`src/rtl/rv_ctrl_pkg.sv`:
```
// Shared constants for the multicycle RV64 subset control path.
// Opcodes, FSM state codes, ALUOp and operand-B select encodings.
package rv_ctrl_pkg;

    localparam logic [6:0] OPC_RTYPE = 7'b0110011;
    localparam logic [6:0] OPC_LD    = 7'b0000011;
    localparam logic [6:0] OPC_SD    = 7'b0100011;
    localparam logic [6:0] OPC_BEQ   = 7'b1100011;

    localparam logic [3:0] S_FETCH     = 4'd0;
    localparam logic [3:0] S_DECODE    = 4'd1;
    localparam logic [3:0] S_MEM_ADDR  = 4'd2;
    localparam logic [3:0] S_MEM_READ  = 4'd3;
    localparam logic [3:0] S_MEM_WB    = 4'd4;
    localparam logic [3:0] S_MEM_WRITE = 4'd5;
    localparam logic [3:0] S_EXECUTE   = 4'd6;
    localparam logic [3:0] S_ALU_WB    = 4'd7;
    localparam logic [3:0] S_BRANCH    = 4'd8;
    localparam logic [3:0] S_HALT      = 4'd9;

    localparam logic [1:0] ALUOP_ADD   = 2'b00;
    localparam logic [1:0] ALUOP_SUB   = 2'b01;
    localparam logic [1:0] ALUOP_FUNCT = 2'b10;

    localparam logic [1:0] SRCB_RS2  = 2'b00;
    localparam logic [1:0] SRCB_FOUR = 2'b01;
    localparam logic [1:0] SRCB_IMM  = 2'b10;

    typedef struct packed {
        logic       pc_write;
        logic       pc_write_cond;
        logic       i_or_d;
        logic       mem_read;
        logic       mem_write;
        logic       ir_write;
        logic       mem_to_reg;
        logic       reg_write;
        logic       alu_src_a;
        logic [1:0] alu_src_b;
        logic       pc_source;
        logic [1:0] alu_op;
        logic       retire;
        logic       illegal;
    } ctrl_t;

endpackage

```
`src/rtl/multicycle_control.sv`:
```
// Main control FSM of the multicycle RV64 subset datapath (R-type, ld, sd, beq).
// Registered state plus one combinational next-state / output process.
module multicycle_control
    import rv_ctrl_pkg::*;
#(
    parameter int ILLEGAL_TRAP = 1,
    parameter int STATE_W      = 4
) (
    input  logic               clk,
    input  logic               reset,
    input  logic [6:0]         opcode,
    input  logic               zero,
    input  logic               mem_ready,
    output logic               pc_write,
    output logic               pc_write_cond,
    output logic               i_or_d,
    output logic               mem_read,
    output logic               mem_write,
    output logic               ir_write,
    output logic               mem_to_reg,
    output logic               reg_write,
    output logic               alu_src_a,
    output logic [1:0]         alu_src_b,
    output logic               pc_source,
    output logic               aluOp1,
    output logic               aluOp0,
    output logic               retire,
    output logic               illegal,
    output logic [STATE_W-1:0] state
);

    logic [3:0] state_q;
    logic [3:0] state_d;
    ctrl_t      ctrl;
    ctrl_t      ctrl_o;

    // The branch decision is applied by the datapath, not by this FSM.
    logic unused_zero;
    assign unused_zero = zero;

    always_ff @(posedge clk) begin
        if (reset) state_q <= S_FETCH;
        else       state_q <= state_d;
    end

    always_comb begin
        ctrl    = '0;
        state_d = S_FETCH;
        case (state_q)
            S_FETCH: begin
                ctrl.mem_read  = 1'b1;
                ctrl.alu_src_b = SRCB_FOUR;
                ctrl.alu_op    = ALUOP_ADD;
                ctrl.ir_write  = mem_ready;
                ctrl.pc_write  = mem_ready;
                state_d        = mem_ready ? S_DECODE : S_FETCH;
            end
            S_DECODE: begin
                ctrl.alu_src_b = SRCB_IMM;
                ctrl.alu_op    = ALUOP_ADD;
                case (opcode)
                    OPC_LD, OPC_SD: state_d = S_MEM_ADDR;
                    OPC_RTYPE:      state_d = S_EXECUTE;
                    OPC_BEQ:        state_d = S_BRANCH;
                    default: begin
                        ctrl.illegal = 1'b1;
                        state_d = (ILLEGAL_TRAP != 0) ? S_HALT : S_FETCH;
                    end
                endcase
            end
            S_MEM_ADDR: begin
                ctrl.alu_src_a = 1'b1;
                ctrl.alu_src_b = SRCB_IMM;
                ctrl.alu_op    = ALUOP_ADD;
                state_d = (opcode == OPC_SD) ? S_MEM_WRITE : S_MEM_READ;
            end
            S_MEM_READ: begin
                ctrl.mem_read = 1'b1;
                ctrl.i_or_d   = 1'b1;
                state_d       = mem_ready ? S_MEM_WB : S_MEM_READ;
            end
            S_MEM_WB: begin
                ctrl.reg_write  = 1'b1;
                ctrl.mem_to_reg = 1'b1;
                ctrl.retire     = 1'b1;
            end
            S_MEM_WRITE: begin
                ctrl.mem_write = 1'b1;
                ctrl.i_or_d    = 1'b1;
                ctrl.retire    = mem_ready;
                state_d        = mem_ready ? S_FETCH : S_MEM_WRITE;
            end
            S_EXECUTE: begin
                ctrl.alu_src_a = 1'b1;
                ctrl.alu_src_b = SRCB_RS2;
                ctrl.alu_op    = ALUOP_FUNCT;
                state_d        = S_ALU_WB;
            end
            S_ALU_WB: begin
                ctrl.reg_write = 1'b1;
                ctrl.retire    = 1'b1;
            end
            S_BRANCH: begin
                ctrl.alu_src_a     = 1'b1;
                ctrl.alu_src_b     = SRCB_RS2;
                ctrl.alu_op        = ALUOP_SUB;
                ctrl.pc_write_cond = 1'b1;
                ctrl.pc_source     = 1'b1;
                ctrl.retire        = 1'b1;
            end
            S_HALT:  state_d = S_HALT;
            default: state_d = S_FETCH;
        endcase
    end

    // Reset silences every output in the same cycle, abandoning any access.
    assign ctrl_o = reset ? '0 : ctrl;

    assign pc_write      = ctrl_o.pc_write;
    assign pc_write_cond = ctrl_o.pc_write_cond;
    assign i_or_d        = ctrl_o.i_or_d;
    assign mem_read      = ctrl_o.mem_read;
    assign mem_write     = ctrl_o.mem_write;
    assign ir_write      = ctrl_o.ir_write;
    assign mem_to_reg    = ctrl_o.mem_to_reg;
    assign reg_write     = ctrl_o.reg_write;
    assign alu_src_a     = ctrl_o.alu_src_a;
    assign alu_src_b     = ctrl_o.alu_src_b;
    assign pc_source     = ctrl_o.pc_source;
    assign aluOp1        = ctrl_o.alu_op[1];
    assign aluOp0        = ctrl_o.alu_op[0];
    assign retire        = ctrl_o.retire;
    assign illegal       = ctrl_o.illegal;
    assign state         = reset ? '0 : STATE_W'(state_q);

endmodule
```
`config.mk`:
```
export PLATFORM = ihp-sg13g2
export DESIGN_NAME = multicycle_control
export DESIGN_NICKNAME = d
export VERILOG_FILES = /design/src/rtl/rv_ctrl_pkg.sv /design/src/rtl/multicycle_control.sv
export SDC_FILE = /design/constraint.sdc
export NUM_CORES = 1
export LEC_CHECK = 0
export ABC_AREA = 1
export BUFFER_PORTS_ARGS = -buffer_cell sg13g2_buf_1
export CORE_AREA = 18 18 81 84
export DETAILED_ROUTE_END_ITERATION = 8
export DIE_AREA = 0 0 99 102
export HOLD_SLACK_MARGIN = 0.15
export SETUP_SLACK_MARGIN = 0.15
export SLEW_MARGIN = 25
export SYNTH_ARGS = -nofsm -noshare
export SYNTH_HDL_FRONTEND = slang
export SYNTH_SLANG_ARGS = --single-unit
```
`constraint.sdc`:
```
create_clock -name clk -period 0.8 [get_ports clk]
set_input_delay 0.04 -clock clk [delete_from_list [all_inputs] [get_ports clk]]
set_output_delay 0.04 -clock clk [all_outputs]
set_load 0.01 [all_outputs]
```
==> results of run 1 <==
## synthesized netlist by cell type
| library cell | instances |
|---|---|
| nor2_1 | 26 |
| nand2_1 | 18 |
| inv_1 | 13 |
| a21oi_1 | 7 |
| buf_1 | 4 |
| dfrbpq_1 | 4 |
| nand2_2 | 4 |
| nand3_1 | 4 |
| nor2_2 | 4 |
| nor2b_1 | 3 |
| inv_2 | 2 |
| nor3_1 | 2 |
| o21ai_1 | 2 |
| and2_1 | 1 |
| inv_4 | 1 |
| nand2b_1 | 1 |
| nand3b_1 | 1 |
| nand4_1 | 1 |
| nor3_2 | 1 |
| tiehi | 1 |
## cell type report
class / count / area share (%)
timing repair buffer: 67 / 34.8
tie: 4 / 1.68
inverter: 16 / 6.50
clock buffer: 3 / 1.57
multi-input combinational: 75 / 43.7
sequential: 4 / 11.7
## stage by stage
step	setup TNS, ns	total power, µW	hold WS [ns]	instances	utilization, %
6_report	-1.37	745	0.179	169	43.2
3_5_place_dp	-0.0475	519	0.319	136	31.3
2_1_floorplan	0	441	0.117	103	-
5_1_grt	-2.79	790	0.190	169	43.2
4_1_cts	-1.09	705	0.183	156	37.8
3_3_place_gp	-0.00265	511	0.308	136	31.3
## worst max-delay path: stages, from the launching register on
cell      delay [ns]
dfrbpq_2        0.21
nor2_2          0.12
buf_1           0.12
nand2_2         0.09
nor2_2          0.08
nor2_2          0.04
nand2_2         0.03
nor2b_1         0.04
nor2_1          0.05
## per-layer routing
| metal | up-vias | wire length, µm | GRT usage [%] |
|---|---|---|---|
| Metal1 | 439 | - | - |
| Metal2 | 340 | 1740 | 10.0 |
| Metal3 | 6 | 1260 | 5.80 |
| Metal4 | 0 | 34 | 0 |
| Metal5 | - | 0 | 0 |
## repair_timing
action                                  in CTS  in global routing
gates resized for setup                     34                 30
endpoints found under the setup margin      21                 24
gates cloned                                 0                  0
hold buffers                                 0                  0
setup buffers                               17                 13
pin swaps                                   13                 17
## cells by family (layout without fill, tap and decap cells)
family / count (synthesis) / after routing / share of synthesized area [%]
buffers and inverters: 20 / 86 / 13.1
and+or+nand+nor: 66 / 66 / 57.1
DFF: 4 / 4 / 20.5
AOI/OAI and AO/OA: 9 / 9 / 8.54
other: 1 / 4 / 0.759
## worst max path at each step
| stage | start | to | slack, ns | cells after the start |
|---|---|---|---|---|
| 6_report | state_q[2] | state_q[1] | -0.10 | 8 |
| 5_1_grt | state_q[3] | retire | -0.19 | 9 |
| 4_1_cts | state_q[3] | illegal | -0.1 | 6 |
| 3_5_place_dp | state_q[0] | state_q[2] | -0.02 | 7 |
| 3_3_place_gp | state_q[1] | state_q[1] | -0.003 | 8 |
| 2_1_floorplan | state_q[3] | state_q[2] | 0.08 | 6 |
## report_power, final
part / switching, µW / internal [µW] / total [µW]
Combinational: 175 / 143 / 318
Sequential: 14.2 / 295 / 309
Clock: 45.1 / 72.9 / 118
==> results.cfg, run 1 <==
[min_path]
hp-start = opcode[6]
min_to = state_q[2]
min_delay_path_depth = 4
hp-class = in2reg

[route]
vias = 785
drt_wl_total_mm = 3.04
wire_per_inst_um = 18.0
ant_nets = 0
drc = 0
vias_per_cell = 4.64
drt_iter0_markers = 46
drtPass1Iterations = 4

[floorplanning]
die_w_um = 99
core_area_um2 = 4010
die_y_um = 102
tap_cells = 0
pin_count = 31
rows = 17
die_area_um2 = 10100
start_util_pct = 23.8

[finish]
top_register = state_q
fillers = 274
finish.net_count = 182
multi_input_area_um2 = 757
antenna-diode-count = 0
largest_reg_flops = 4
most-common-layout-cells = buf_1, buf_2, nor2_2, nand2_1
drive_gt1_share_pct = 50.9
reg_top3 = state_q: 4 flops
seq_area_um2 = 203
final_cell_area_um2 = 1730
final_common_cell = buf_1
syn2layout_area_growth_pct = 81.0

[placed_design]
place_area_um2 = 1250
port_buffers = 29
hpwlAfterDp_mm = 2.24
gp_congestion = 0.527
dp_slack_ns = -0.0160

[worst_setup_path]
regToRegSetupSlack_ns = -0.10
worstSetupPathType = reg2reg
rr_worst_depth = 8
path_max_fanout = 6
r2r_start = state_q[2]
required_ns = 0.81
cp-end-kind = flip-flop
crit_path_start_kind = flip-flop
cp.arrival_ns = 0.91
rr_endpoint = state_q[1]

[timing]
slew_violations = 0
hold_viol = 0
fmax_ghz = 1.11
finClkSkew_ns = 0.000590
drv_fanout = 0
period_share_pct = 113
fin_crit_ns = 0.901
finalSetupViolCount = 18
slew_headroom_pct = 93.5
rsz0062_at_grt = true
timing.final.ws_setup_ns = -0.101
tightestPinTransition_ns = 0.163

[synthesis]
synthCells = 100
yosys.cell_types.count = 20
avgSynthCellArea_um2 = 9.56
synth_top_area_share_pct = 20.5
yosys_warnings = 1
synth_top_cell_by_area = dfrbpq_1
syn_area_um2 = 956
yosysSeqAreaShare_pct = 20.5
yosys-top-cells-area = dfrbpq_1, nor2_1, nand2_1
yosys_register_bits = 4

[global_route]
grtUsageTotal_pct = 3.85
grt_pass1_wl_mm = 4.46
grt_max_degree = 7
antenna_found_initial = 0
first_global_vias = 743
grt.overflow.total = 0

[power_and_ir_drop]
vdd_drop_max_uv = 3940
p_per_area_nw_per_um2 = 431
p_leak_uw = 0.150

[run]
drv_cap = 0

[clocking]
cts.sink_count = 4
clk_latency_ns = 0.13
clk_path_buf_depth = 2
clkSlewWorstSetupHoldPaths_ns = 0.03
cts_tree = built
cts_inserted_buffers = 3
clock-root-buffer = buf_2
ctsHtreeMaxLevel = 1

[status]
status = finished, violations left
violations = negative setup slack
Note: power is estimated with default switching activity, not from simulation.
==> inputs of run 2 (changes only) <==
Settings changed: CELL_PAD_IN_SITES_DETAIL_PLACEMENT from default to 0, CELL_PAD_IN_SITES_GLOBAL_PLACEMENT from default to 1, PLACE_DENSITY_LB_ADDON from default to 0.1.
==> run 2 against run 1 <==
Effect of this change:
- highest routed layer unchanged
- sequential power hardly changed
- final cell count is 4.7% higher
- largest power group unchanged
- die area stayed put
- total power is 0.16% higher
- utilization is 0.090 points lower
- the flow still finishes with violations (negative setup slack)
- maximum frequency is 3.5% lower
- register-to-register slack hardly changed
- wire length is 5.8% lower
- setup slack worse by 0.033 ns
- critical path type is now reg2out
- non-clock buffer count is 8 higher
- via count is 2.0% lower
- count of clock-buffer cells in the layout stayed put
==> results.cfg, run 2 (synthesis results as in run 1) <==
[worst_setup_path]
startpoint = state_q[0]
required_ns = 0.76
regToRegSetupSlack_ns = -0.11
cp.arrival_ns = 0.89
r2r_start = state_q[1]
cp-end-kind = primary output
slowest_delay_ns = 0.21
crit_path_cell_trace = buf_1 -> nor2_2 -> nand3_1 -> buf_2 -> nor2_2 -> buf_2
crit_path_start_kind = flip-flop
cp_top_family = buffers and inverters
crit_path_end = ir_write
rr_worst_depth = 8
cp_slowest_cell = dfrbpq_2
critPathBufInv = 3
cp_num_cells = 6
path_max_fanout = 4
rr_endpoint = state_q[2]
worstSetupPathType = reg2out

[placed_design]
hpwlAfterDp_mm = 2.30
placed_cells = 152
place_area_um2 = 1380
gp_congestion = 0.519
port_buffers = 29

[floorplanning]
start_util_pct = 23.8
pin_count = 31
tap_cells = 0
die_y_um = 102
die_w_um = 99
core_area_um2 = 4010
rows = 17
die_area_um2 = 10100

[timing]
setup_tns_ns = -1.84
rsz0062_at_grt = true
fmax_ghz = 1.07
hold_viol = 0
fin_crit_ns = 0.934
drv_fanout = 0
tightestPinTransition_ns = 0.264
timing.final.ws_setup_ns = -0.134
finClkSkew_ns = 0.00227
hold_ws_ns = 0.186
finalSetupViolCount = 19
slew_violations = 0
slew_headroom_pct = 89.5
period_share_pct = 117

[finish]
instances_no_fill = 177
largest_reg_flops = 4
finish.net_count = 190
final_cell_area_um2 = 1730
top_register = state_q
final_common_cell = buf_1
seq_area_um2 = 203
most-common-layout-cells = buf_1, buf_2, nand2_1, nor2_2, nor2_1
multi_input_area_um2 = 731
antenna-diode-count = 0
syn2layout_area_growth_pct = 80.6
reg_top3 = state_q: 4 flops
drive_gt1_share_pct = 41.8
fillers = 287

[route]
drtPass1Iterations = 4
wire_per_inst_um = 16.2
wl_metal4_um = 7
vias = 769
drt_iter0_markers = 37
drt_wl_total_mm = 2.86
ant_nets = 0
vias_per_cell = 4.34
drc = 0
drt-metal2-wl_mm = 1.65
wl_metal3_mm = 1.20

[global_route]
grt_pass1_wl_mm = 4.53
grt.overflow.total = 0
antenna_found_initial = 0
first_global_vias = 768
grt_max_degree = 8
grtUsageTotal_pct = 3.98

[clocking]
cts.sink_count = 4
cts_tree = built
cts_inserted_buffers = 3
hold_buffers = 0
clk_path_buf_depth = 2
clk_latency_ns = 0.14
ctsHtreeMaxLevel = 1
clock-root-buffer = buf_2
clkSlewWorstSetupHoldPaths_ns = 0.03

[min_path]
hp-start = opcode[6]
hp-class = in2reg

[status]
status = finished, violations left
violations = negative setup slack

[power_and_ir_drop]
p_per_area_nw_per_um2 = 432
p_leak_uw = 0.146
vdd_drop_max_uv = 6250

[run]
drv_cap = 0
==> run 2: stage by stage <==
step,setup slack [ns],total power (µW),util [%]
3_5_place_dp,-0.0354,538,34.3
4_1_cts,-0.136,726,40.6
3_3_place_gp,-0.0281,536,34.3
5_1_grt,-0.219,806,43.1
6_report,-0.134,746,43.1
2_1_floorplan,0.0751,441,-
==> run 2: worst min path at each step <==
stage	endpoint	slack (ns)	depth (start not counted)
6_report	state_q[2]	0.19	4
3_5_place_dp	state_q[2]	0.32	4
2_1_floorplan	aluOp0	0.12	1
3_3_place_gp	state_q[2]	0.31	4
5_1_grt	state_q[2]	0.21	4
4_1_cts	state_q[2]	0.19	4
==> run 2: worst min-delay path, cell delays in order <==
cell and delay [ns]:
buf_1 0.07, nor3_2 0.06, nand4_1 0.06, a21oi_2 0.06
==> run 2: power by group <==
group          internal, µW  switching [µW]  total (µW)
clock                  73.0            49.1         122
sequential              295            14.2         309
combinational           149             166         316
total                   517             230         746
==> run 2: layout make-up <==
type | count | share of cell area, %
clock buffer | 3 | 1.58
inverter | 16 | 6.30
tie | 4 | 1.68
sequential | 4 | 11.8
multi-input combinational | 75 | 42.3
timing repair buffer | 75 | 36.3
==> run 2: layer usage <==
layer	track usage, %	vias to the layer above	share of wire [%]
Metal1	-	453	-
Metal2	10.6	314	58
Metal3	5.83	2	42
Metal4	0	0	0.24
Metal5	0	-	0
==> run 2: timing repair <==
| item | in CTS | in global routing |
|---|---|---|
| setup endpoints to repair | 22 | 22 |
| gates resized for setup | 37 | 13 |
| pin swaps | 12 | 9 |
| setup buffers | 15 | 7 |
| endpoints found under the hold margin | 0 | 0 |
==> inputs of run 3 (changes only) <==
Settings changed: CORE_AREA 18 18 81 84 to 17 17 80 83, DIE_AREA 0 0 99 102 to 0 0 97 100.
==> run 3 against run 2 <==
Effect of this change:
- the run still ends with negative setup slack unresolved
- clock power about the same
- worst hold slack lost 0.0076 ns
- utilization increased by 2.7 points
- largest power group unchanged
- first-iteration DRC count grew 130%
- combinational power is 12% higher
- sequential share of layout area unchanged
- die area shrank 3.9%
- total power increased by 5.2%
- clock skew about the same
- non-clock buffer count decreased by 3
==> results.cfg, run 3 (synthesis results as in run 1) <==
[status]
status = finished, violations left
violations = negative setup slack

[power_and_ir_drop]
p_leak_uw = 0.133
finalPower_uw = 785
p_per_area_nw_per_um2 = 454
vdd_drop_max_uv = 5970

[worst_setup_path]
regToRegSetupSlack_ns = -0.10
path_common_cell = buf_2
cp-end-kind = primary output
r2r_start = state_q[2]
slowest_delay_ns = 0.21
cp_slowest_cell = dfrbpq_2
startpoint = state_q[0]
cp.arrival_ns = 0.88
crit_path_cell_trace = buf_2 -> nor2_2 -> inv_2 -> nor3_2 -> buf_2 -> buf_2
crit_path_start_kind = flip-flop
path_max_fanout = 4
rr_endpoint = state_q[2]
required_ns = 0.76
rr_worst_depth = 7
worstSetupPathType = reg2out

[route]
wl_metal3_mm = 1.20
drt_wl_total_mm = 3.08
ant_nets = 0
vias_per_cell = 4.63
wire_per_inst_um = 17.7
drtPass1Iterations = 4
drc = 0
wl_metal4_um = 32
drt-metal2-wl_mm = 1.85
drt_iter0_markers = 84
vias = 805

[finish]
final_common_cell = buf_1
syn2layout_area_growth_pct = 80.6
post-route-util_pct = 45.8
finish.net_count = 187
largest_reg_flops = 4
top_register = state_q
antenna-diode-count = 0
drive_gt1_share_pct = 46.6
instances_no_fill = 174
reg_top3 = state_q: 4 flops
most-common-layout-cells = buf_1, buf_2, nor2_2, nand2_1, nor2_1

[timing]
fin_crit_ns = 0.924
setup_tns_ns = -1.83
tightestPinTransition_ns = 0.230
hold_ws_ns = 0.179
rsz0062_at_grt = true
timing.final.ws_setup_ns = -0.124
fmax_ghz = 1.08
slew_violations = 0
period_share_pct = 116
finalSetupViolCount = 20
slew_headroom_pct = 90.8
hold_viol = 0
drv_fanout = 0
finClkSkew_ns = 0.00205

[floorplanning]
tap_cells = 0
core_area_um2 = 3770
pin_count = 31
rows = 16
die_area_um2 = 9700
die_y_um = 100
die_w_um = 97
start_util_pct = 25.3

[min_path]
min_to = state_q[2]
min_delay_path_depth = 4
hp-start = opcode[6]
hp-class = in2reg

[clocking]
cts.sink_count = 4
hold_buffers = 0
clk_latency_ns = 0.14
cts_tree = built
clock-root-buffer = buf_2
ctsHtreeMaxLevel = 1
clkSlewWorstSetupHoldPaths_ns = 0.03
clk_path_buf_depth = 2
cts_inserted_buffers = 3

[global_route]
grtUsageTotal_pct = 4.55
grt.overflow.total = 0
antenna_found_initial = 0
grt_max_degree = 8
first_global_vias = 832
grt_pass1_wl_mm = 4.85

[run]
drv_cap = 0

[placed_design]
port_buffers = 29
gp_congestion = 0.472
hpwlAfterDp_mm = 2.35
placed_cells = 147
[run 3: how the worst max path moves through the flow]
stage / cells after the start / end
floorplan: 6 / state_q[2]
global placement: 6 / state_q[0]
detailed placement: 5 / state_q[0]
CTS: 8 / retire
global route: 6 / ir_write
finish: 6 / pc_write_cond
[run 3: timing repair]
action	CTS	global route
setup endpoints to repair	22	24
setup buffers	17	7
resized for setup	34	27
pin swaps	12	11
[run 3: cell type report]
cell class / count / area (µm²)
Timing Repair Buffer: 72 / 626
Fill cell: 268 / 2050
Sequential cell: 4 / 203
Multi-Input combinational cell: 75 / 722
Inverter: 16 / 120
Clock buffer: 3 / 27.2
Tie cell: 4 / 29.0
[run 3: power breakdown]
| part | total [µW] | switching [µW] | internal, µW |
|---|---|---|---|
| combinational | 353 | 186 | 167 |
| sequential | 308 | 13.3 | 294 |
| clock | 124 | 51.1 | 73.1 |
| total | 785 | 250 | 535 |
[run 3: critical path: cells and delay by family, from the launching register on]
family / cells / cell delay [ns]
buffers and inverters: 4 / 0.35
and+or+nand+nor: 2 / 0.19
DFF: 1 / 0.21
[run 3: routing by layer]
layer,part of all wire [%],GRT usage (%)
Metal5,0,0
Metal4,1.0,0
Metal3,39,6.65
Metal2,60,12.4
[run 3: metrics by stage]
step | area [µm²] | setup slack, ns
2_1_floorplan | 1010 | 0.0751
3_3_place_gp | 1330 | -0.0438
3_5_place_dp | 1330 | -0.0534
4_1_cts | 1580 | -0.141
5_1_grt | 1730 | -0.220
6_report | 1730 | -0.124
